The PDK used here is IHP SG13G2 with a modified .lib file: the timing, capacitance and power values were changed, while the .lef, .gds and wire RC files are unchanged. All results below are for the modified .lib, and differ from what the original PDK gives.

$ cat src/rtl/lsu_split_ctrl_if.sv
// Bundle of the MEM-stage request/response handshake and the word-wide data bus.
// The controller takes the slave view; the pipeline stage and bus fabric take the master view.
interface lsu_split_ctrl_if #(
    parameter int ADDR_W = 32
);
    logic              req_valid_i;
    logic              req_ready_o;
    logic [3:0]        req_sl_type_i;
    logic [ADDR_W-1:0] req_addr_i;
    logic [31:0]       req_wdata_i;
    logic              resp_valid_o;
    logic [31:0]       resp_rdata_o;
    logic              resp_err_o;
    logic              mem_req_o;
    logic              mem_gnt_i;
    logic              mem_we_o;
    logic [ADDR_W-1:0] mem_addr_o;
    logic [3:0]        mem_wstrb_o;
    logic [31:0]       mem_wdata_o;
    logic              mem_rvalid_i;
    logic [31:0]       mem_rdata_i;
    logic              mem_err_i;

    modport slave (
        input  req_valid_i, req_sl_type_i, req_addr_i, req_wdata_i,
        input  mem_gnt_i, mem_rvalid_i, mem_rdata_i, mem_err_i,
        output req_ready_o, resp_valid_o, resp_rdata_o, resp_err_o,
        output mem_req_o, mem_we_o, mem_addr_o, mem_wstrb_o, mem_wdata_o
    );

    modport master (
        output req_valid_i, req_sl_type_i, req_addr_i, req_wdata_i,
        output mem_gnt_i, mem_rvalid_i, mem_rdata_i, mem_err_i,
        input  req_ready_o, resp_valid_o, resp_rdata_o, resp_err_o,
        input  mem_req_o, mem_we_o, mem_addr_o, mem_wstrb_o, mem_wdata_o
    );
endinterface

$ cat src/rtl/lsu_split_ctrl.sv
// Load/store controller: one access per request, split into at most two aligned bus beats,
// with lane alignment of store data and alignment plus extension of load data.
module lsu_split_ctrl #(
    parameter int ADDR_W      = 32,
    parameter bit MISALIGN_EN = 1'b1
) (
    input  logic            clk,
    input  logic            rst_n,
    lsu_split_ctrl_if.slave bus
);
    typedef enum logic [2:0] {IDLE, REQ0, WAIT0, REQ1, WAIT1, RESP} state_t;

    state_t            state_reg;
    logic [3:0]        type_reg;
    logic [1:0]        off_reg;
    logic [ADDR_W-1:0] base_addr_reg;
    logic [7:0]        mask_reg;
    logic [63:0]       data_reg;
    logic [31:0]       lo_reg;

    logic              req_ready_reg;
    logic              resp_valid_reg;
    logic [31:0]       resp_rdata_reg;
    logic              resp_err_reg;
    logic              mem_req_reg;
    logic              mem_we_reg;
    logic [ADDR_W-1:0] mem_addr_reg;
    logic [3:0]        mem_wstrb_reg;
    logic [31:0]       mem_wdata_reg;

    // Request decode: byte mask and lane-shifted data spanning two words.
    logic [1:0]  in_size;
    logic [1:0]  in_off;
    logic [7:0]  size_mask;
    logic [7:0]  in_mask;
    logic [63:0] in_data;
    logic        in_misaligned;
    logic        in_bad_size;
    logic        in_store;

    assign in_size  = bus.req_sl_type_i[1:0];
    assign in_off   = bus.req_addr_i[1:0];
    assign in_store = bus.req_sl_type_i[3];

    always_comb begin
        size_mask = 8'h00;
        case (in_size)
            2'b01:   size_mask = 8'h01;
            2'b10:   size_mask = 8'h03;
            2'b11:   size_mask = 8'h0F;
            default: size_mask = 8'h00;
        endcase
    end

    assign in_mask       = size_mask << in_off;
    assign in_data       = {32'b0, bus.req_wdata_i} << {in_off, 3'b000};
    assign in_misaligned = ((in_size == 2'b10) && in_off[0]) ||
                           ((in_size == 2'b11) && (in_off != 2'b00));
    assign in_bad_size   = (in_size == 2'b00);

    // Load path: hi only contributes on the second beat of a split access.
    logic [23:0] ld_hi;
    logic [31:0] ld_lo;
    logic [31:0] ld_raw;
    logic [31:0] ld_ext;
    logic [31:0] ld_result;

    assign ld_hi = (state_reg == WAIT1) ? bus.mem_rdata_i[23:0] : 24'b0;
    assign ld_lo = (state_reg == WAIT1) ? lo_reg : bus.mem_rdata_i;

    always_comb begin
        ld_raw = ld_lo;
        case (off_reg)
            2'd1:    ld_raw = {ld_hi[7:0],  ld_lo[31:8]};
            2'd2:    ld_raw = {ld_hi[15:0], ld_lo[31:16]};
            2'd3:    ld_raw = {ld_hi[23:0], ld_lo[31:24]};
            default: ld_raw = ld_lo;
        endcase
    end

    always_comb begin
        ld_ext = ld_raw;
        case (type_reg[1:0])
            2'b01:   ld_ext = type_reg[2] ? {24'b0, ld_raw[7:0]}
                                          : {{24{ld_raw[7]}}, ld_raw[7:0]};
            2'b10:   ld_ext = type_reg[2] ? {16'b0, ld_raw[15:0]}
                                          : {{16{ld_raw[15]}}, ld_raw[15:0]};
            default: ld_ext = ld_raw;
        endcase
    end

    assign ld_result = type_reg[3] ? 32'b0 : ld_ext;

    always_ff @(posedge clk) begin
        if (!rst_n) begin
            state_reg      <= IDLE;
            type_reg       <= 4'b0;
            off_reg        <= 2'b0;
            base_addr_reg  <= '0;
            mask_reg       <= 8'b0;
            data_reg       <= 64'b0;
            lo_reg         <= 32'b0;
            req_ready_reg  <= 1'b1;
            resp_valid_reg <= 1'b0;
            resp_rdata_reg <= 32'b0;
            resp_err_reg   <= 1'b0;
            mem_req_reg    <= 1'b0;
            mem_we_reg     <= 1'b0;
            mem_addr_reg   <= '0;
            mem_wstrb_reg  <= 4'b0;
            mem_wdata_reg  <= 32'b0;
        end else begin
            resp_valid_reg <= 1'b0;
            case (state_reg)
                IDLE: begin
                    if (bus.req_valid_i) begin
                        type_reg      <= bus.req_sl_type_i;
                        off_reg       <= in_off;
                        base_addr_reg <= {bus.req_addr_i[ADDR_W-1:2], 2'b00};
                        mask_reg      <= in_mask;
                        data_reg      <= in_data;
                        req_ready_reg <= 1'b0;
                        if (in_bad_size || (!MISALIGN_EN && in_misaligned)) begin
                            state_reg      <= RESP;
                            resp_valid_reg <= 1'b1;
                            resp_err_reg   <= 1'b1;
                            resp_rdata_reg <= 32'b0;
                        end else begin
                            state_reg     <= REQ0;
                            mem_req_reg   <= 1'b1;
                            mem_we_reg    <= in_store;
                            mem_addr_reg  <= {bus.req_addr_i[ADDR_W-1:2], 2'b00};
                            mem_wstrb_reg <= in_store ? in_mask[3:0] : 4'b0;
                            mem_wdata_reg <= in_data[31:0];
                        end
                    end
                end
                REQ0: begin
                    if (bus.mem_gnt_i) begin
                        mem_req_reg <= 1'b0;
                        state_reg   <= WAIT0;
                    end
                end
                WAIT0: begin
                    if (bus.mem_rvalid_i) begin
                        lo_reg <= bus.mem_rdata_i;
                        if (bus.mem_err_i) begin
                            state_reg      <= RESP;
                            resp_valid_reg <= 1'b1;
                            resp_err_reg   <= 1'b1;
                            resp_rdata_reg <= 32'b0;
                        end else if (mask_reg[7:4] != 4'b0) begin
                            state_reg     <= REQ1;
                            mem_req_reg   <= 1'b1;
                            mem_addr_reg  <= base_addr_reg + ADDR_W'(4);
                            mem_wstrb_reg <= type_reg[3] ? mask_reg[7:4] : 4'b0;
                            mem_wdata_reg <= data_reg[63:32];
                        end else begin
                            state_reg      <= RESP;
                            resp_valid_reg <= 1'b1;
                            resp_err_reg   <= 1'b0;
                            resp_rdata_reg <= ld_result;
                        end
                    end
                end
                REQ1: begin
                    if (bus.mem_gnt_i) begin
                        mem_req_reg <= 1'b0;
                        state_reg   <= WAIT1;
                    end
                end
                WAIT1: begin
                    if (bus.mem_rvalid_i) begin
                        state_reg      <= RESP;
                        resp_valid_reg <= 1'b1;
                        resp_err_reg   <= bus.mem_err_i;
                        resp_rdata_reg <= bus.mem_err_i ? 32'b0 : ld_result;
                    end
                end
                RESP: begin
                    state_reg     <= IDLE;
                    req_ready_reg <= 1'b1;
                end
                default: state_reg <= IDLE;
            endcase
        end
    end

    assign bus.req_ready_o  = req_ready_reg;
    assign bus.resp_valid_o = resp_valid_reg;
    assign bus.resp_rdata_o = resp_rdata_reg;
    assign bus.resp_err_o   = resp_err_reg;
    assign bus.mem_req_o    = mem_req_reg;
    assign bus.mem_we_o     = mem_we_reg;
    assign bus.mem_addr_o   = mem_addr_reg;
    assign bus.mem_wstrb_o  = mem_wstrb_reg;
    assign bus.mem_wdata_o  = mem_wdata_reg;
endmodule

$ cat src/flat_wrapper.sv
// flat-port wrapper written by rule: the top's interface ports become plain ports
module lsu_split_ctrl_flat 
#(
    parameter int ADDR_W      = 32,
    parameter bit MISALIGN_EN = 1'b1
)
  (clk, rst_n, bus_req_valid_i, bus_req_sl_type_i, bus_req_addr_i, bus_req_wdata_i, bus_mem_gnt_i, bus_mem_rvalid_i, bus_mem_rdata_i, bus_mem_err_i, bus_req_ready_o, bus_resp_valid_o, bus_resp_rdata_o, bus_resp_err_o, bus_mem_req_o, bus_mem_we_o, bus_mem_addr_o, bus_mem_wstrb_o, bus_mem_wdata_o);
  lsu_split_ctrl_if #(.ADDR_W(ADDR_W)) bus_i ();
  input  logic clk;
  input  logic rst_n;
  input wire logic [$bits(bus_i.req_valid_i)-1:0] bus_req_valid_i;
  input wire logic [$bits(bus_i.req_sl_type_i)-1:0] bus_req_sl_type_i;
  input wire logic [$bits(bus_i.req_addr_i)-1:0] bus_req_addr_i;
  input wire logic [$bits(bus_i.req_wdata_i)-1:0] bus_req_wdata_i;
  input wire logic [$bits(bus_i.mem_gnt_i)-1:0] bus_mem_gnt_i;
  input wire logic [$bits(bus_i.mem_rvalid_i)-1:0] bus_mem_rvalid_i;
  input wire logic [$bits(bus_i.mem_rdata_i)-1:0] bus_mem_rdata_i;
  input wire logic [$bits(bus_i.mem_err_i)-1:0] bus_mem_err_i;
  output wire logic [$bits(bus_i.req_ready_o)-1:0] bus_req_ready_o;
  output wire logic [$bits(bus_i.resp_valid_o)-1:0] bus_resp_valid_o;
  output wire logic [$bits(bus_i.resp_rdata_o)-1:0] bus_resp_rdata_o;
  output wire logic [$bits(bus_i.resp_err_o)-1:0] bus_resp_err_o;
  output wire logic [$bits(bus_i.mem_req_o)-1:0] bus_mem_req_o;
  output wire logic [$bits(bus_i.mem_we_o)-1:0] bus_mem_we_o;
  output wire logic [$bits(bus_i.mem_addr_o)-1:0] bus_mem_addr_o;
  output wire logic [$bits(bus_i.mem_wstrb_o)-1:0] bus_mem_wstrb_o;
  output wire logic [$bits(bus_i.mem_wdata_o)-1:0] bus_mem_wdata_o;
  assign bus_i.req_valid_i = bus_req_valid_i;
  assign bus_i.req_sl_type_i = bus_req_sl_type_i;
  assign bus_i.req_addr_i = bus_req_addr_i;
  assign bus_i.req_wdata_i = bus_req_wdata_i;
  assign bus_i.mem_gnt_i = bus_mem_gnt_i;
  assign bus_i.mem_rvalid_i = bus_mem_rvalid_i;
  assign bus_i.mem_rdata_i = bus_mem_rdata_i;
  assign bus_i.mem_err_i = bus_mem_err_i;
  assign bus_req_ready_o = bus_i.req_ready_o;
  assign bus_resp_valid_o = bus_i.resp_valid_o;
  assign bus_resp_rdata_o = bus_i.resp_rdata_o;
  assign bus_resp_err_o = bus_i.resp_err_o;
  assign bus_mem_req_o = bus_i.mem_req_o;
  assign bus_mem_we_o = bus_i.mem_we_o;
  assign bus_mem_addr_o = bus_i.mem_addr_o;
  assign bus_mem_wstrb_o = bus_i.mem_wstrb_o;
  assign bus_mem_wdata_o = bus_i.mem_wdata_o;
  lsu_split_ctrl #(.ADDR_W(ADDR_W), .MISALIGN_EN(MISALIGN_EN)) u_core (.clk(clk), .rst_n(rst_n), .bus(bus_i));
endmodule
$ cat config.mk
export PLATFORM = ihp-sg13g2
export DESIGN_NAME = lsu_split_ctrl_flat
export DESIGN_NICKNAME = d
export VERILOG_FILES = /design/src/rtl/lsu_split_ctrl_if.sv /design/src/rtl/lsu_split_ctrl.sv /design/src/flat_wrapper.sv
export SDC_FILE = /design/constraint.sdc
export NUM_CORES = 1
export LEC_CHECK = 0
export CAP_MARGIN = 0
export CORE_MARGIN = 24
export CORE_UTILIZATION = 55
export DETAILED_ROUTE_END_ITERATION = 10
export DONT_BUFFER_PORTS = 1
export LIB_FILES = /design/modified/sg13g2_stdcell_typ_1p20V_25C.lib
export MAX_ROUTING_LAYER = Metal4
export PLACE_DENSITY = 0.73
export SETUP_SLACK_MARGIN = 0.15
export SYNTH_ARGS = -nofsm -noshare
export SYNTH_HDL_FRONTEND = slang
export SYNTH_SLANG_ARGS = --single-unit
$ cat constraint.sdc
create_clock -name clk -period 3 [get_ports clk]
set_clock_uncertainty 0.05 [all_clocks]
set_input_delay 0.6 -clock clk [delete_from_list [all_inputs] [get_ports clk]]
set_output_delay 0.6 -clock clk [all_outputs]
set_load 0.02 [all_outputs]
$ cat ihp-sg13g2_excerpts/config.mk
# From ihp-sg13g2/config.mk (excerpt)
# The design's config.mk overrides what is set with ?=.
export DONT_USE_CELLS += \
sg13g2_lgcp_1 \
sg13g2_sighold \
sg13g2_slgcp_1 \
sg13g2_dfrbp_2
export CORE_MARGIN ?= 17.5
export PLACE_DENSITY ?= 0.65
export MIN_ROUTING_LAYER    ?= Metal2
export MAX_ROUTING_LAYER    ?= Metal5
$ cat ihp-sg13g2_excerpts/tech.lef
# From ihp-sg13g2/lef/sg13g2_tech.lef (excerpt)
LAYER Metal1
  TYPE ROUTING ;
  DIRECTION HORIZONTAL ;
  PITCH 0.42 ;
  WIDTH 0.16 ;
END Metal1
LAYER Metal2
  TYPE ROUTING ;
  DIRECTION VERTICAL ;
  PITCH 0.48 ;
  WIDTH 0.20 ;
END Metal2
LAYER Metal3
  TYPE ROUTING ;
  DIRECTION HORIZONTAL ;
  PITCH 0.42 ;
  WIDTH 0.20 ;
END Metal3
LAYER Metal4
  TYPE ROUTING ;
  DIRECTION VERTICAL ;
  PITCH 0.48 ;
  WIDTH 0.20 ;
END Metal4
LAYER Metal5
  TYPE ROUTING ;
  DIRECTION HORIZONTAL ;
  PITCH 0.42 ;
  WIDTH 0.20 ;
END Metal5
# From ihp-sg13g2/lef/sg13g2_stdcell.lef (excerpt)
SITE CoreSite
  CLASS CORE ;
  SIZE 0.48 BY 3.78 ;
END CoreSite
$ cat ihp-sg13g2_excerpts/setRC.tcl
# From ihp-sg13g2/setRC.tcl (excerpt)
# kohm/um and pF/um, for estimates until the routed wires are extracted.
set_layer_rc -layer Metal2 -resistance 2.53519E-03 -capacitance 1.69121E-04
set_layer_rc -layer Metal3 -resistance 1.54329E-03 -capacitance 1.82832E-04
set_layer_rc -layer Metal4 -resistance 6.31424E-04 -capacitance 1.66454E-04
set_layer_rc -layer Metal5 -resistance 6.84051E-04 -capacitance 8.57431E-05
set_wire_rc -signal -resistance 2.07259E-03 -capacitance 1.73072E-04
set_wire_rc -clock -resistance 2.48603E-03 -capacitance 1.44812E-04
$ cat ihp-sg13g2_excerpts/modified/cells.lib
/* modified .lib (not the original values) */
/* Excerpt of the modified library that the flow read. Cells: for some kinds of gate, the type with
   the most instances after synthesis (run 1). Some cells of the worst setup path after synthesis
   (run 1) are included. Delay tables are given for some arcs of that path, cut to the rows and
   columns near its slews and loads. Further tables are examples, with their first few index points
   only. Other cells, attributes and tables are omitted. */
/* /design/modified/sg13g2_stdcell_typ_1p20V_25C.lib (modified) */
library (sg13g2_stdcell_typ_1p20V_25C) {
  delay_model : table_lookup;
  capacitive_load_unit (1,pf);
  leakage_power_unit : "1pW";
  time_unit : "1ns";
  voltage_unit : "1V";
  nom_voltage : 1.2;
  power_lut_template (POWER_7x7ds1) {
    variable_1 : input_transition_time;
    variable_2 : total_output_net_capacitance;
  }
  lu_table_template (TIMING_DELAY_7x7ds1) {
    variable_1 : input_net_transition;
    variable_2 : total_output_net_capacitance;
  }
  power_lut_template (passive_POWER_7x1ds1) {
    variable_1 : input_transition_time;
  }
  cell (sg13g2_a21oi_1) {
    area : 9.072;
    cell_leakage_power : 90.4368;
    pin (Y) {
      direction : "output";
      function : "!((A1*A2)+B1)";
      max_capacitance : 0.3;
      timing () {
        related_pin : "A2";
        timing_sense : negative_unate;
        timing_type : combinational;
        cell_rise (TIMING_DELAY_7x7ds1) {
          index_1 ("0.0186, 0.0966");
          index_2 ("0.001, 0.0234");
          values ( \
            "0.0741764, 0.251709", \
            "0.112218, 0.29651" \
          );
        }
      }
      internal_power () {
        related_pin : "B1";
        rise_power (POWER_7x7ds1) {
          index_1 ("0.0186, 0.0966, 0.174");
          index_2 ("0.001, 0.0234");
          values ( \
            "0.00286621, 0.00343808", \
            "0.00279024, 0.00312001", \
            "0.00298706, 0.00302218" \
          );
        }
      }
    }
    pin (A1) {
      direction : "input";
      capacitance : 0.00229058;
    }
    pin (A2) {
      direction : "input";
      capacitance : 0.00231761;
    }
    pin (B1) {
      direction : "input";
      capacitance : 0.0021875;
    }
  }
  cell (sg13g2_and2_1) {
    area : 9.072;
    cell_leakage_power : 97.7031;
    pin (X) {
      direction : "output";
      function : "(A*B)";
      max_capacitance : 0.3;
      timing () {
        related_pin : "A";
        timing_sense : positive_unate;
        timing_type : combinational;
        cell_rise (TIMING_DELAY_7x7ds1) {
          index_1 ("0.0186, 0.0966");
          index_2 ("0.001, 0.0234");
          values ( \
            "0.0961314, 0.195869", \
            "0.142806, 0.243955" \
          );
        }
      }
    }
    pin (A) {
      direction : "input";
      capacitance : 0.00249171;
    }
    pin (B) {
      direction : "input";
      capacitance : 0.0024854;
    }
  }
  cell (sg13g2_buf_1) {
    area : 7.2576;
    cell_leakage_power : 72.8092;
    pin (X) {
      direction : "output";
      function : "A";
      max_capacitance : 0.3;
    }
    pin (A) {
      direction : "input";
      capacitance : 0.00192388;
    }
  }
  cell (sg13g2_buf_2) {
    area : 9.072;
    pin (X) {
      direction : "output";
      function : "A";
      max_capacitance : 0.6;
      timing () {
        related_pin : "A";
        timing_sense : positive_unate;
        timing_type : combinational;
        cell_fall (TIMING_DELAY_7x7ds1) {
          index_1 ("0.0186, 0.0966, 0.174");
          index_2 ("0.001, 0.0468, 0.078");
          values ( \
            "0.0976763, 0.196109, 0.25233", \
            "0.155726, 0.256238, 0.312595", \
            "0.193891, 0.297451, 0.354053" \
          );
        }
      }
    }
    pin (A) {
      direction : "input";
      capacitance : 0.00222637;
    }
  }
  cell (sg13g2_dfrbpq_1) {
    area : 48.9888;
    cell_leakage_power : 607.514;
    pin (Q) {
      direction : "output";
      function : "IQ";
      max_capacitance : 0.3;
      timing () {
        related_pin : "CLK";
        timing_sense : non_unate;
        timing_type : rising_edge;
        cell_rise (TIMING_DELAY_7x7ds1) {
          index_1 ("0.0186, 0.0966, 0.174");
          index_2 ("0.001, 0.0234");
          values ( \
            "0.151623, 0.214909", \
            "0.188067, 0.251911", \
            "0.212965, 0.276693" \
          );
        }
      }
    }
    pin (CLK) {
      direction : "input";
      capacitance : 0.0026312;
      internal_power () {
        rise_power (passive_POWER_7x1ds1) {
          index_1 ("0.0186, 0.0966, 0.174");
          values ( \
            "0.0109363, 0.0105539, 0.01058" \
          );
        }
      }
    }
    pin (D) {
      direction : "input";
      capacitance : 0.00134864;
    }
    pin (RESET_B) {
      direction : "input";
      capacitance : 0.00483233;
    }
    ff (IQ,IQN) {
      clear : "RESET_B'";
      clocked_on : "CLK";
      next_state : "D";
    }
  }
  cell (sg13g2_inv_1) {
    area : 5.4432;
    cell_leakage_power : 69.3035;
    pin (Y) {
      direction : "output";
      function : "!(A)";
      max_capacitance : 0.3;
      timing () {
        related_pin : "A";
        timing_sense : negative_unate;
        timing_type : combinational;
        cell_rise (TIMING_DELAY_7x7ds1) {
          index_1 ("0.0186, 0.0966, 0.174");
          index_2 ("0.001, 0.0234");
          values ( \
            "0.0205647, 0.0848969", \
            "0.0398334, 0.127379", \
            "0.0494593, 0.16103" \
          );
        }
      }
    }
    pin (A) {
      direction : "input";
      capacitance : 0.00232263;
    }
  }
  cell (sg13g2_mux2_1) {
    area : 18.144;
    cell_leakage_power : 142.877;
    pin (X) {
      direction : "output";
      function : "(!S*A0)+(S*A1)";
      max_capacitance : 0.3;
      timing () {
        related_pin : "A0";
        timing_sense : positive_unate;
        timing_type : combinational;
        cell_rise (TIMING_DELAY_7x7ds1) {
          index_1 ("0.0186, 0.0966");
          index_2 ("0.001, 0.0234");
          values ( \
            "0.12131, 0.229746", \
            "0.17584, 0.284787" \
          );
        }
      }
    }
    pin (A0) {
      direction : "input";
      capacitance : 0.00297519;
    }
    pin (A1) {
      direction : "input";
      capacitance : 0.00308653;
    }
    pin (S) {
      direction : "input";
      capacitance : 0.00540383;
    }
  }
  cell (sg13g2_nand2_1) {
    area : 7.2576;
    cell_leakage_power : 90.1826;
    pin (Y) {
      direction : "output";
      function : "!(A*B)";
      max_capacitance : 0.3;
      timing () {
        related_pin : "B";
        timing_sense : negative_unate;
        timing_type : combinational;
        cell_rise (TIMING_DELAY_7x7ds1) {
          index_1 ("0.0186, 0.0966, 0.174");
          index_2 ("0.001, 0.0234, 0.039");
          values ( \
            "0.0399834, 0.136258, 0.201639", \
            "0.0788773, 0.201544, 0.2688", \
            "0.0995662, 0.253831, 0.328354" \
          );
        }
      }
      internal_power () {
        related_pin : "B";
        rise_power (POWER_7x7ds1) {
          index_1 ("0.0186, 0.0966");
          index_2 ("0.001, 0.0234");
          values ( \
            "0.00186061, 0.00200133", \
            "0.0017151, 0.00187149" \
          );
        }
      }
    }
    pin (A) {
      direction : "input";
      capacitance : 0.0024819;
    }
    pin (B) {
      direction : "input";
      capacitance : 0.00256118;
    }
  }
  cell (sg13g2_nor2_1) {
    area : 7.2576;
    cell_leakage_power : 81.265;
    pin (Y) {
      direction : "output";
      function : "!(A+B)";
      max_capacitance : 0.3;
      timing () {
        related_pin : "A";
        timing_sense : negative_unate;
        timing_type : combinational;
        cell_rise (TIMING_DELAY_7x7ds1) {
          index_1 ("0.0186, 0.0966");
          index_2 ("0.001, 0.0234");
          values ( \
            "0.050757, 0.20923", \
            "0.0793888, 0.246888" \
          );
        }
      }
    }
    pin (A) {
      direction : "input";
      capacitance : 0.0026758;
    }
    pin (B) {
      direction : "input";
      capacitance : 0.00256877;
    }
  }
  cell (sg13g2_o21ai_1) {
    area : 9.072;
    cell_leakage_power : 68.3856;
    pin (Y) {
      direction : "output";
      function : "!((A1+A2)*B1)";
      max_capacitance : 0.3;
      timing () {
        related_pin : "A1";
        timing_sense : negative_unate;
        timing_type : combinational;
        cell_rise (TIMING_DELAY_7x7ds1) {
          index_1 ("0.0186, 0.0966, 0.174");
          index_2 ("0.001, 0.0234");
          values ( \
            "0.0695152, 0.232572", \
            "0.0991622, 0.266273", \
            "0.118439, 0.295116" \
          );
        }
      }
    }
    pin (A1) {
      direction : "input";
      capacitance : 0.00300068;
    }
    pin (A2) {
      direction : "input";
      capacitance : 0.00297313;
    }
    pin (B1) {
      direction : "input";
      capacitance : 0.00285657;
    }
  }
  cell (sg13g2_or2_1) {
    area : 9.072;
    cell_leakage_power : 93.0649;
    pin (X) {
      direction : "output";
      function : "(A+B)";
      max_capacitance : 0.3;
      timing () {
        related_pin : "A";
        timing_sense : positive_unate;
        timing_type : combinational;
        cell_fall (TIMING_DELAY_7x7ds1) {
          index_1 ("0.0186, 0.0966, 0.174");
          index_2 ("0.001, 0.0234");
          values ( \
            "0.102001, 0.173114", \
            "0.134297, 0.206314", \
            "0.156855, 0.230723" \
          );
        }
      }
    }
    pin (A) {
      direction : "input";
      capacitance : 0.00182687;
    }
    pin (B) {
      direction : "input";
      capacitance : 0.00169987;
    }
  }
  cell (sg13g2_tiehi) {
    area : 7.2576;
    cell_leakage_power : 54.5821;
    pin (L_HI) {
      direction : "output";
      function : "1";
    }
  }
  cell (sg13g2_xnor2_1) {
    area : 14.5152;
    cell_leakage_power : 216.191;
    pin (Y) {
      direction : "output";
      function : "!(A^B)";
      max_capacitance : 0.3;
      timing () {
        related_pin : "A";
        timing_sense : non_unate;
        timing_type : combinational;
        cell_rise (TIMING_DELAY_7x7ds1) {
          index_1 ("0.0186, 0.0966, 0.174");
          index_2 ("0.001, 0.0234");
          values ( \
            "0.0549401, 0.188279", \
            "0.0827572, 0.220769", \
            "0.100038, 0.248831" \
          );
        }
      }
    }
    pin (A) {
      direction : "input";
      capacitance : 0.00640884;
    }
    pin (B) {
      direction : "input";
      capacitance : 0.00580067;
    }
  }
}
(results with the modified .lib)
# Yosys cells after proc, flatten, opt, wreduce, memory -nomap -nowiden
# Cells that the tools add are included.
[word_totals]
reg_bits = 248
inputBits = 106
output_inout_bits = 105
elab_cells = 128
[op_classes]
n_addsub = 1
eq_ne = 24
n_shift = 2
n_mux = 68
bitwise_logic = 1
reduce_logical = 16
[op_table]
columns = ["op", "n"]
rows = [
  ["2-to-1 mux 32 bit", 21],
  ["one-hot mux 32 bit (2 select lines)", 3],
  ["one-hot mux 32 bit (3 select lines)", 2],
  ["left shift 32 x 5 -> 64 bit", 1],
  ["adder 32 x 3 -> 32 bit, second input constant", 1],
  ["2-to-1 mux 4 bit", 7],
  ["2-to-1 mux 24 bit", 1],
  ["2-to-1 mux 3 bit", 8],
  ["2-to-1 mux 1 bit", 19],
  ["one-hot mux 3 bit (5 select lines)", 1],
  ["inequality test 2 bit, second input constant", 7],
  ["one-hot mux 4 bit (3 select lines)", 1],
  ["AND reduction 6 bit", 2],
  ["equality test 2 bit, second input constant", 5],
  ["one-hot mux 1 bit (3 select lines)", 3],
  ["one-hot mux 4 bit (2 select lines)", 1],
  ["left shift 4 x 2 -> 8 bit", 1],
  ["AND reduction 7 bit", 1],
  ["equality test 2 x 1 -> 1 bit, second input constant", 3],
  ["equality test 3 x 2 -> 1 bit, second input constant", 2],
  ["equality test 3 bit, second input constant", 2],
  ["inequality test 2 x 1 -> 1 bit, second input constant", 3],
  ["AND reduction 2 bit", 3],
  ["nonzero test 3 bit", 2],
  ["11 further kinds", 12],
]

# Logic depth before layout (Yosys ltp)
# Gate-level depths: netlist (run 1).
[logic_depth]
word_depth = 10
ltp_mapped = 11

# Worst setup path before layout (run 1)
# OpenSTA, ideal clock, no wires.
[synth_timing]
path_kind = "input -> register"
from = "input port bus_req_sl_type_i[0]"
to = "register u_core.mem_addr_reg[17], in the netlist u_core.bus.mem_addr_o[17]"
setup_time_ps = 130
arrival_time_ps = 1986
required_ps = 2820
setup_slack_ps = 834
path_stages = 10
path_buffers = 5
path_cell_list = "buf_2 or2_1 buf_2 nand2_1 a21o_1 buf_2 buf_2 buf_2 nand2_1 a21oi_1"
[synth_between]
elab_chain_len = 3
[synth_rtl]
columns = ["item", "line_no", "source"]
rows = [
  ["start: declaration", "flat_wrapper.sv:12", "input wire logic [$bits(bus_i.req_sl_type_i)-1:0] bus_req_sl_type_i;"],
  ["zero test 2 bit", "lsu_split_ctrl.sv:59", "assign in_bad_size = (in_size == 2'b00);"],
  ["inequality test 2 bit (no source line)", "n/a", ""],
  ["AND reduction 6 bit (no source line)", "n/a", ""],
  ["end signal: assignment", "lsu_split_ctrl.sv:132", "mem_addr_reg <= {bus.req_addr_i[ADDR_W-1:2], 2'b00};"],
  ["end signal: assignment", "lsu_split_ctrl.sv:155", "mem_addr_reg <= base_addr_reg + ADDR_W'(4);"],
  ["end: declaration", "lsu_split_ctrl.sv:27", "logic [ADDR_W-1:0] mem_addr_reg;"],
]
# No other way between the ends.
# A chain may end at the register's enable or synchronous reset.

# Worst setup path in the final report (run 1)
[layout_timing]
from = "register u_core.state_reg[1]"
to = "register u_core.mem_addr_reg[23], in the netlist u_core.bus.mem_addr_o[23]"
[layout_between]
elab_chain_len = 3
elab_cells_between_ends = 10
[layout_rtl]
columns = ["item", "line_no", "source"]
rows = [
  ["start: declaration", "lsu_split_ctrl.sv:13", "state_t state_reg;"],
  ["start signal: assignment", "lsu_split_ctrl.sv:96", "state_reg <= IDLE;"],
  ["start signal: assignment", "lsu_split_ctrl.sv:124", "state_reg <= RESP;"],
  ["start signal: assignment", "lsu_split_ctrl.sv:129", "state_reg <= REQ0;"],
  ["equality test 3 x 2 -> 1 bit or zero test 3 bit (tied branches)", "lsu_split_ctrl.sv:114", "case (state_reg)"],
  ["inequality test 2 x 1 -> 1 bit (no source line), or another cell as far along", "n/a", ""],
  ["AND reduction 6 bit (no source line)", "n/a", ""],
]
# Several ways; a longest one is shown, not always the timed one.

# The excerpt's cells in the synthesized netlist (run 1)
[synth_cell_usage]
columns = ["lib_cell", "n", "total_area_um2"]
rows = [
  ["dfrbpq_1", 201, 9846.7],
  ["a21oi_1", 195, 1769.0],
  ["nand2_1", 191, 1386.2],
  ["nor2_1", 112, 812.9],
  ["o21ai_1", 107, 970.7],
  ["buf_1", 100, 725.8],
  ["mux2_1", 44, 798.3],
  ["and2_1", 33, 299.4],
  ["buf_2", 30, 272.2],
  ["inv_1", 28, 152.4],
  ["xnor2_1", 14, 203.2],
  ["or2_1", 8, 72.6],
  ["tiehi", 1, 7.3],
  ["other types (22)", 328, 4397.9],
  ["total", 1392, 21714.5],
]

# Cell delays on the worst setup path before layout (run 1)
# OpenSTA, ideal clock, no wires.
[synth_path_start]
path_kind = "input -> register"
port_arrival_ns = 0.6000
[synth_arcs]
columns = ["lib_cell", "arc", "edges", "in_slew_ns", "fanout", "load_pF", "arc_delay_ns"]
rows = [
  ["buf_2", "A->X", "fall->fall", 0.0000, 9, 0.0216, 0.1279],
  ["or2_1", "A->X", "fall->fall", 0.0722, 1, 0.0022, 0.1280],
  ["buf_2", "A->X", "fall->fall", 0.0292, 5, 0.0124, 0.1300],
  ["nand2_1", "B->Y", "fall->rise", 0.0520, 5, 0.0124, 0.1112],
  ["a21o_1", "A1->X", "rise->rise", 0.1030, 1, 0.0023, 0.1657],
  ["buf_2", "A->X", "rise->rise", 0.0370, 6, 0.0120, 0.1309],
  ["buf_2", "A->X", "rise->rise", 0.0592, 10, 0.0243, 0.1784],
  ["buf_2", "A->X", "rise->rise", 0.0980, 10, 0.0266, 0.2141],
  ["nand2_1", "B->Y", "rise->fall", 0.1068, 1, 0.0023, 0.1023],
  ["a21oi_1", "A2->Y", "fall->rise", 0.0616, 1, 0.0013, 0.0979],
]
[synth_capture]
arrival_time_ns = 1.9864
required_ns = 2.8202
setup_slack_ns = 0.8338

(results with the modified .lib)
==> results of run 1 <==
-- cell type report --
type | count | area, sq um | area share
sequential | 201 | 9847 | 0.4042
multi-input combinational | 1012 | 10280 | 0.4220
clock buffer | 33 | 1388 | 0.05697
clock inverter | 2 | 23.59 | 0.0009681
inverter | 28 | 152.4 | 0.006256
timing repair buffer | 163 | 1198 | 0.04915
tie | 203 | 1473 | 0.06047
-- final timing paths --
kind                            start                           to  slack, ns
setup / recovery  u_core.state_reg[1]    u_core.bus.mem_addr_o[23]       0.41
hold / removal                  rst_n  u_core.bus.resp_rdata_o[29]       0.15
setup reg to reg  u_core.state_reg[1]    u_core.bus.mem_addr_o[23]       0.41
hold reg to reg   u_core.data_reg[55]          u_core.data_reg[55]       0.28
-- power breakdown --
part / internal (mW) / switching, mW
clock: 1.48 / 0.745
sequential: 3.89 / 0.203
combinational: 0.705 / 0.729
total: 6.07 / 1.68
-- cells in the mapped netlist, drive strengths merged --
master	instances
nand2b	33
mux2	44
a22oi	54
tielo	1
nand3b	6
nand4	14
nor4	6
and4	2
o21ai	107
nor2b	26
nand3	64
tiehi	1
a221oi	23
and3	6
buf	149
and2	33
or2	8
or3	1
dfrbpq	201
nor3	28
nor2	113
mux4	26
a21o	8
xnor2	14
xor2	10
nand2	191
inv	28
a21oi	195
-- logic make-up after synthesis --
kind of cell           count (synthesis)  share of synthesized area
AO/OA/AOI/OAI                        387                     0.1732
XOR/XNOR                              24                    0.01604
flip-flops                           201                     0.4535
buffers and inverters                177                    0.07244
other                                  2                  0.0006685
multiplexers                          70                    0.08239
AND/OR/NAND/NOR                      531                     0.2018
-- per-layer routing --
layer | share of wire | global-route usage | up-vias
Metal3 | 0.48 | 0.1829 | 300
Metal2 | 0.48 | 0.2519 | 4980
Metal4 | 0.036 | 0.002964 | 0
Metal5 | 0 | - | -
Metal1 | - | - | 5322
-- through the flow --
stage | utilization | hold WS [ns]
floorplan | - | 0.2455
global placement | 0.6006 | 0.2590
detailed placement | 0.6006 | 0.2701
CTS | 0.6375 | 0.1359
global route | 0.6375 | 0.1239
finish | 0.6375 | 0.1506
-- critical path, stage by stage, from the launching register on --
cell and delay, ns:
dfrbpq_1 0.24, buf_1 0.18, buf_1 0.24, nor2b_1 0.14, nand2_1 0.23, a21oi_1 0.47, buf_2 0.41, buf_1 0.20
o21ai_1 0.06, a21o_1 0.16, a21oi_1 0.09
-- layout by cell type (no fill, tap or decap) --
cell type	count
nor2_1	112
inv_1	29
nor3_1	27
nor3_2	1
a221oi_1	23
nand2b_1	33
nand2_1	191
mux2_1	44
nor4_1	5
inv_8	1
tielo	2
nand3_1	64
xor2_1	10
a22oi_1	54
o21ai_1	107
nand4_1	14
nor2_2	1
nand3b_1	6
buf_16	28
or2_1	8
xnor2_1	14
and4_1	2
dfrbpq_1	201
tiehi	201
buf_2	8
and2_1	33
nor2b_1	26
or3_1	1
a21oi_1	195
mux4_1	26
a21o_1	8
buf_1	155
and3_1	6
buf_8	5
nor4_2	1
==> qor.yml, run 1 <==
crit_arrival_ns: 2.91
syn-instance-count: 1392
drt-wirelength-per-cell_um: 30.89
setup_ws_ns: 0.4064
ys_warn_count: 1
ant_nets: 0
crit_path_max_fanout: 8
status: "finished clean"
tap_cells: 0
period_needed_ns: 2.594
via_count: 10600
fin_setup_tns_ns: 0
cts-buffers-inserted: 31
power_leakage_nw: 910.5
post-place-ws_ns: 0.3828
worstSkewPairLatency_ns: 0.51
required_ns: 3.32
fmax_ghz: 0.3856
cts_resized: 0
metal2_length_mm: 24.55
start_util: 0.5682
overflow: 0
ys_seq_area_frac: 0.4535
placed_cells: 1607
htreeDepth: 2
cts.sinks: 201
wl_metal4_mm: 1.825
area_delta_synth_final_pct: 12.19
cp-end-kind: "flop"
dieArea_sq_um: 60860
total_power_mw: 7.752
antenna_found_initial: 0
finalSetupViolCount: 0
slew_headroom: 0.7286
start_kind: "flop"
grt_pass1_wl_mm: 77.15
hold_depth: 2
postCtsSetupRepairBufs: 0
hp-class: "primary input to flop"
die_h_um: 246.7
power_density_nw_per_um2: 318.2
postCtsHoldBufs: 0
synth_area_leaders: "dfrbpq_1 45%, a21oi_1 8.1%, nand2_1 6.4%"
cts_buffer_depth: 3
fp.dieW_um: 246.7
grt_max_degree: 49
first_pass_iters: 5
synth-seq-cells: 201
critPathKind: "flop to flop"
cap_violations: 0
drc_errors: 0
diodes: 0
netlist.area_leader.share: 0.4535
cts_tree: "done"
grt_use_total: 0.1490
grt_pass1_vias: 10750
clk_pin_slew_ns: 0.04
synth_top_area_cell: "dfrbpq_1"
first_iter_violations: 709
place_area_sq_um: 22950
rsz0062_at_grt: "false"
core_area_sq_um: 38220
drt-total-wl_mm: 50.72
place_congestion: 0.7092
design_area_sq_um: 24360
drive_above_1_share: 0.02741
r2r.worst_path.cells: 10
slew_violations: 0
num_rows: 51
synth_cell_types: 35
vias_per_cell: 6.457
syn_area_sq_um: 21720
fillCellCount: 1976
finalCritPeriodShare: 0.8645
ios: 211
fanout_violations: 0
syn_avg_cell_area_sq_um: 15.60
fin_nets: 1746
hold_viol: 0
hpwlAfterDp_mm: 40.73
tightest_slew_ns: 0.6806
wl_metal3_mm: 24.34
io_buffers: 0
vdd_ir_drop_max_uv: 4686
layout.cells.non_filler: 1642
cts_root_buf: "buf_8"
Power figures use the tool's default switching activity.
==> run 2: changes to the inputs <==
--- a/config.mk
+++ b/config.mk
@@ -8,6 +8,7 @@
 export CAP_MARGIN = 0
 export CORE_MARGIN = 24
 export CORE_UTILIZATION = 55
+export CTS_BUF_LIST = sg13g2_buf_2 sg13g2_buf_4 sg13g2_buf_8
 export DETAILED_ROUTE_END_ITERATION = 10
 export DONT_BUFFER_PORTS = 1
 export LIB_FILES = /design/modified/sg13g2_stdcell_typ_1p20V_25C.lib
(results with the modified .lib)
==> run 2 against run 1 <==
Worst hold slack improved by 0.038 ns. First-iteration DRC count up 27%. Non-clock buffer count unchanged. Sequential share of layout area rose by 1.0 points. Critical path depth is the same. Register-to-register slack improved by 0.03 ns. Count of clock-buffer cells in the layout unchanged. Total power is 9.9% lower. Largest power group unchanged.
==> qor.yml, run 2 (same netlist as run 1, synthesis figures left out) <==
hold_viol: 0  # unchanged
fp.dieW_um: 246.7  # unchanged
ant_nets: 0  # unchanged
timing.rr.start: "u_core.state_reg[1]"
drt-total-wl_mm: 50.48  # -0.47%
finalSetupViolCount: 0  # unchanged
first_iter_violations: 900  # +27%
min-delay-start: "rst_n"
final_cell_mix: "201 x dfrbpq_1, 201 x tiehi, 195 x a21oi_1"
num_rows: 51  # unchanged
slew_headroom: 0.7187  # -0.009897
status: "finished clean"
fmax_ghz: 0.3894  # +0.98%
r2r.worst_path.cells: 10  # unchanged
grt_pass1_vias: 10740  # -0.16%
max_stage_delay_ns: 0.46  # about the same
p_int_mw: 5.399  # -11%
worstSkewPairLatency_ns: 0.47  # -0.04 ns
via_count: 10540  # -0.60%
path_common_cell: "buf_1"
r2r_end: "u_core.bus.mem_addr_o[23]"
holdPathEnd: "u_core.bus.resp_rdata_o[25]"
overflow: 0  # unchanged
die_h_um: 246.7  # unchanged
combPwrFrac: 0.205  # +0.020
cts-buffers-inserted: 31  # unchanged
tightest_slew_ns: 0.7054  # +0.02482 ns
required_ns: 3.27  # -0.05 ns
tap_cells: 0  # unchanged
cts.sinks: 201  # unchanged
antenna_found_initial: 0  # unchanged
path_cells: "buf_1 > buf_1 > nor2b_1 > nand2_1 > a21oi_1 > buf_2 > buf_1 > o21ai_1 > a21o_1 > a21oi_1"
start_util: 0.5682  # unchanged
grt_pass1_wl_mm: 76.88  # -0.35%
register_area_sq_um: 9847  # unchanged
fin_nets: 1746  # unchanged
multi_input_area_sq_um: 10280  # unchanged
rsz0062_at_grt: "false"
critPathKind: "flop to flop"
clk_pin_slew_ns: 0.06  # +0.02 ns
period_needed_ns: 2.568  # -0.02529 ns
dieArea_sq_um: 60860  # unchanged
fin_setup_tns_ns: 0  # unchanged
power_leakage_nw: 929.4  # +2.1%
place_congestion: 0.7092  # unchanged
area_delta_synth_final_pct: 9.408
slew_violations: 0  # unchanged
htreeDepth: 2  # unchanged
crit_slowest_cell: "a21oi_1"
cts_tree: "done"
finalCritPeriodShare: 0.8561  # -0.008429
start_kind: "flop"
cts_root_buf: "buf_8"
p_switching_mw: 1.587  # -5.4%
post-place-ws_ns: 0.3828  # unchanged
reg2reg_slack_ns: 0.43  # +0.03 ns
ios: 211  # unchanged
hold_depth: 2  # unchanged
hp-class: "primary input to flop"
switching_share: 0.2272  # +0.01081
hpwlAfterDp_mm: 40.73  # unchanged
postCtsHoldBufs: 0  # unchanged
fanout_violations: 0  # unchanged
design_area_sq_um: 23760  # -2.5%
cp-end-kind: "flop"
vdd_ir_drop_max_uv: 5342  # +14%
cap_violations: 0  # unchanged
grt_use_total: 0.1482  # -0.0007989
power_frac_clock: 0.210  # -0.077
grt_max_degree: 49  # unchanged
crit_arrival_ns: 2.84  # -0.07 ns
drive_above_1_share: 0.02739  # about the same
first_pass_iters: 5  # unchanged
fillCellCount: 2042  # +3.3%
diodes: 0  # unchanged
core_area_sq_um: 38220  # unchanged
drt-wirelength-per-cell_um: 30.72  # -0.53%
cts_buffer_depth: 3  # unchanged
power_density_nw_per_um2: 294.1  # -7.6%
place_area_sq_um: 22950  # unchanged
crit_path_max_fanout: 8  # unchanged
setup_ws_ns: 0.4317  # +0.02529 ns
vias_per_cell: 6.414  # -0.66%
postCtsSetupRepairBufs: 0  # unchanged
cts_resized: 0  # unchanged
io_buffers: 0  # unchanged
pwr-share-seq: 0.585  # +0.057
drc_errors: 0  # unchanged
-- run 2: cell count changes in the layout (fill, tap and decap cells not counted) --
cell	before	now
buf_8	5	33
inv_1	29	30
buf_16	28	0
-- run 2: cell type report --
class                      instances  share of cell area
multi-input combinational       1012              0.4328
sequential                       201              0.4144
clock buffer                      33             0.03276
inverter                          28            0.006415
clock inverter                     3            0.001222
tie                              203             0.06201
timing repair buffer             163             0.05040
-- run 2: power by group through the flow --
stage	registers [mW]	clock network, mW	logic, mW
finish	4.08	1.47	1.43
CTS	4.09	1.48	1.41
global placement	4.15	0	1.38
global route	4.11	1.60	1.57
detailed placement	4.15	0	1.40
floorplan	4.07	0	1.17
-- run 2: through the flow --
| step | hold slack (ns) | util | power [mW] | std cells |
|---|---|---|---|---|
| 2_1_floorplan | 0.2455 | - | 5.243 | 1593 |
| 3_3_place_gp | 0.2590 | 0.6006 | 5.529 | 1607 |
| 3_5_place_dp | 0.2701 | 0.6006 | 5.555 | 1607 |
| 4_1_cts | 0.1837 | 0.6217 | 6.982 | 1643 |
| 5_1_grt | 0.1531 | 0.6217 | 7.272 | 1643 |
| 6_report | 0.1882 | 0.6217 | 6.987 | 1643 |
-- run 2: worst max path at each step --
stage | from | to | slack (ns)
floorplan | bus_req_sl_type_i[0] | u_core.bus.mem_addr_o[17] | 0.83
global placement | bus_mem_rvalid_i | u_core.bus.mem_addr_o[23] | 0.46
detailed placement | bus_mem_rvalid_i | u_core.bus.mem_addr_o[23] | 0.38
CTS | u_core.state_reg[1] | u_core.bus.mem_addr_o[23] | 0.43
global route | u_core.state_reg[1] | u_core.bus.mem_addr_o[20] | 0.16
finish | u_core.state_reg[1] | u_core.bus.mem_addr_o[23] | 0.43
-- run 2: critical path: cells and delay by family, from the launching register on --
| family | cells | cell delay, ns |
|---|---|---|
| buffers and inverters | 4 | 1.00 |
| AND/OR/NAND/NOR | 2 | 0.36 |
| flip-flops | 1 | 0.25 |
| AO/OA/AOI/OAI | 4 | 0.76 |
-- run 2: metal layers --
layer	track usage	wire length [um]	vias up
Metal1	-	-	5321
Metal4	0.001976	1939	0
Metal2	0.2501	24290	4900
Metal5	-	0	-
Metal3	0.1831	24250	317
==> run 3: changes to the inputs <==
--- a/config.mk
+++ b/config.mk
@@ -5,15 +5,16 @@
 export SDC_FILE = /design/constraint.sdc
 export NUM_CORES = 1
 export LEC_CHECK = 0
+export BUFFER_PORTS_ARGS = -buffer_cell sg13g2_buf_2
 export CAP_MARGIN = 0
+export CORE_ASPECT_RATIO = 0.6
 export CORE_MARGIN = 24
 export CORE_UTILIZATION = 55
 export CTS_BUF_LIST = sg13g2_buf_2 sg13g2_buf_4 sg13g2_buf_8
 export DETAILED_ROUTE_END_ITERATION = 10
-export DONT_BUFFER_PORTS = 1
 export LIB_FILES = /design/modified/sg13g2_stdcell_typ_1p20V_25C.lib
 export MAX_ROUTING_LAYER = Metal4
-export PLACE_DENSITY = 0.73
+export PLACE_DENSITY = 0.79
 export SETUP_SLACK_MARGIN = 0.15
 export SYNTH_ARGS = -nofsm -noshare
 export SYNTH_HDL_FRONTEND = slang
(results with the modified .lib)
==> run 3 against run 2 <==
Count of clock-buffer cells in the layout did not move. Design area up 8.4%. Critical path depth is 2 lower. Critical path type unchanged. Cell count rose by 14%. Largest power group unchanged. Worst setup slack worse by 0.057 ns. Non-clock buffer count increased by 223. Wire length rose by 11%. Total power grew 2.8%. Combinational power rose by 21%.
==> qor.yml, run 3 (same netlist as run 1, synthesis figures left out) <==
status: "finished clean"
grt_pass1_vias: 12000  # +12%
diodes: 0  # unchanged
cp-end-kind: "flop"
final_cell_mix: "220 x buf_2, 201 x dfrbpq_1, 201 x tiehi"
cap_violations: 0  # unchanged
max_stage_delay_ns: 0.58  # +0.12 ns
tap_cells: 0  # unchanged
wl_metal4_mm: 2.237  # +15%
cts-buffers-inserted: 31  # unchanged
critPathKind: "flop to flop"
fmax_ghz: 0.3809  # -2.2%
rsz0062_at_grt: "false"
via_count: 11470  # +8.8%
overflow: 0  # unchanged
crit_family: "multiplexers"
power_leakage_nw: 858.7  # -7.6%
place_congestion: 0.7350  # +3.6%
r2r.worst_path.cells: 8  # -2
dieArea_sq_um: 61490  # +1.0%
layout.cells.non_filler: 1865  # +14%
required_ns: 3.29  # +0.02 ns
grt_max_degree: 9  # -82%
worstSetupPathDepth: 8  # -2
tightest_slew_ns: 0.7063  # +0.0009359 ns
grt_use_total: 0.1595  # +0.01134
fin_setup_tns_ns: 0  # unchanged
drt-wirelength-per-cell_um: 30.03  # -2.3%
post-place-ws_ns: 0.3229  # -0.05991 ns
cp_num_buf_inv: 3  # -1
htreeDepth: 2  # unchanged
reg2reg_slack_ns: 0.37  # -0.06 ns
ant_nets: 0  # unchanged
crit_start: "u_core.state_reg[0]"
first_pass_iters: 5  # unchanged
path_cells: "nor2_2 > nand2_1 > buf_1 > buf_1 > mux4_1 > mux2_1 > a22oi_1 > inv_1"
ios: 211  # unchanged
start_util: 0.5603  # -0.007901
endpoint: "u_core.bus.resp_rdata_o[4]"
hold_viol: 0  # unchanged
first_iter_violations: 901  # +0.11%
path_common_cell: "buf_1"
routed.top_layer: "Metal4"
cts.sinks: 201  # unchanged
postCtsSetupRepairBufs: 0  # unchanged
fin_nets: 1969  # +13%
wl_metal3_mm: 28.26  # +17%
postCtsHoldBufs: 0  # unchanged
cts_resized: 0  # unchanged
crit_slowest_cell: "mux4_1"
setup_ws_ns: 0.3744  # -0.05732 ns
io_buffers: 208  # +208
crit_arrival_ns: 2.92  # +0.08 ns
area_delta_synth_final_pct: 18.61
finalSetupViolCount: 0  # unchanged
core_area_sq_um: 38760  # +1.4%
worstSkewPairLatency_ns: 0.46  # about the same
slew_violations: 0  # unchanged
timing.rr.start: "u_core.state_reg[0]"
design_area_sq_um: 25760  # +8.4%
fanout_violations: 0  # unchanged
placed_cells: 1830  # +14%
cts_root_buf: "buf_8"
layout_commonest_cell: "buf_2"
cts_tree: "done"
fp.dieW_um: 304.5  # +23%
slew_headroom: 0.7183  # about the same
vdd_ir_drop_max_uv: 5177  # -3.1%
hp-class: "flop to flop"
drc_errors: 0  # unchanged
r2r_end: "u_core.bus.resp_rdata_o[4]"
crit_path_max_fanout: 8  # unchanged
finalCritPeriodShare: 0.8752  # +0.01911
num_rows: 40  # -22%
start_kind: "flop"
drive_above_1_share: 0.1378  # +0.1104
hpwlAfterDp_mm: 46.27  # +14%
grt_pass1_wl_mm: 84.68  # +10%
cts_buffer_depth: 3  # unchanged
power_density_nw_per_um2: 278.9  # -5.1%
vias_per_cell: 6.150  # -4.1%
total_power_mw: 7.185  # +2.8%
antenna_found_initial: 0  # unchanged
period_needed_ns: 2.626  # +0.05732 ns
place_area_sq_um: 24960  # +8.7%
drt-total-wl_mm: 56.01  # +11%
die_h_um: 201.9  # -18%
clk_pin_slew_ns: 0.06  # about the same
metal2_length_mm: 25.51  # +5.0%
==> run 3: where the power goes <==
group / total, mW / switching, mW / internal, mW
sequential: 4.00 / 0.121 / 3.88
clock: 1.45 / 0.642 / 0.811
combinational: 1.73 / 0.932 / 0.795
==> run 3: worst min-delay path, stage by stage (launching register included) <==
cell	delay (ns)
dfrbpq_1	0.18
nand3_1	0.06
o21ai_1	0.04
==> run 3: how the worst min path moves through the flow <==
stage / from / to / slack (ns) / cells past startpoint
after detailed placement: u_core.bus.mem_addr_o[26] / u_core.bus.mem_addr_o[26] / 0.25 / 2
final: u_core.bus.mem_addr_o[26] / u_core.bus.mem_addr_o[26] / 0.26 / 2
after global routing: u_core.bus.mem_addr_o[26] / u_core.bus.mem_addr_o[26] / 0.28 / 2
after floorplan: u_core.lo_reg[7] / u_core.lo_reg[7] / 0.25 / 2
after CTS: u_core.bus.mem_addr_o[26] / u_core.bus.mem_addr_o[26] / 0.26 / 2
after global placement: u_core.bus.resp_rdata_o[15] / u_core.bus.resp_rdata_o[15] / 0.24 / 2
==> run 3: stage by stage <==
step | utilization | hold WS, ns
after floorplan | - | 0.2455
after global placement | 0.6439 | 0.2446
after detailed placement | 0.6439 | 0.2464
after CTS | 0.6646 | 0.2628
after global routing | 0.6646 | 0.2754
final | 0.6646 | 0.2603
==> run 3: area by class of cell <==
type	instances	area (sq um)
Clock inverter	2	23.59
Tie cell	203	1473
Sequential cell	201	9847
Fill cell	2011	13000
Timing Repair Buffer	386	3201
Inverter	28	152.4
Multi-Input combinational cell	1012	10280
Clock buffer	33	778.4
==> run 3: layer usage <==
| layer | vias to the layer above | GRT usage |
|---|---|---|
| Metal2 | 5248 | 0.2486 |
| Metal1 | 5768 | - |
| Metal3 | 454 | 0.2129 |
| Metal5 | - | - |
| Metal4 | 0 | 0.003098 |
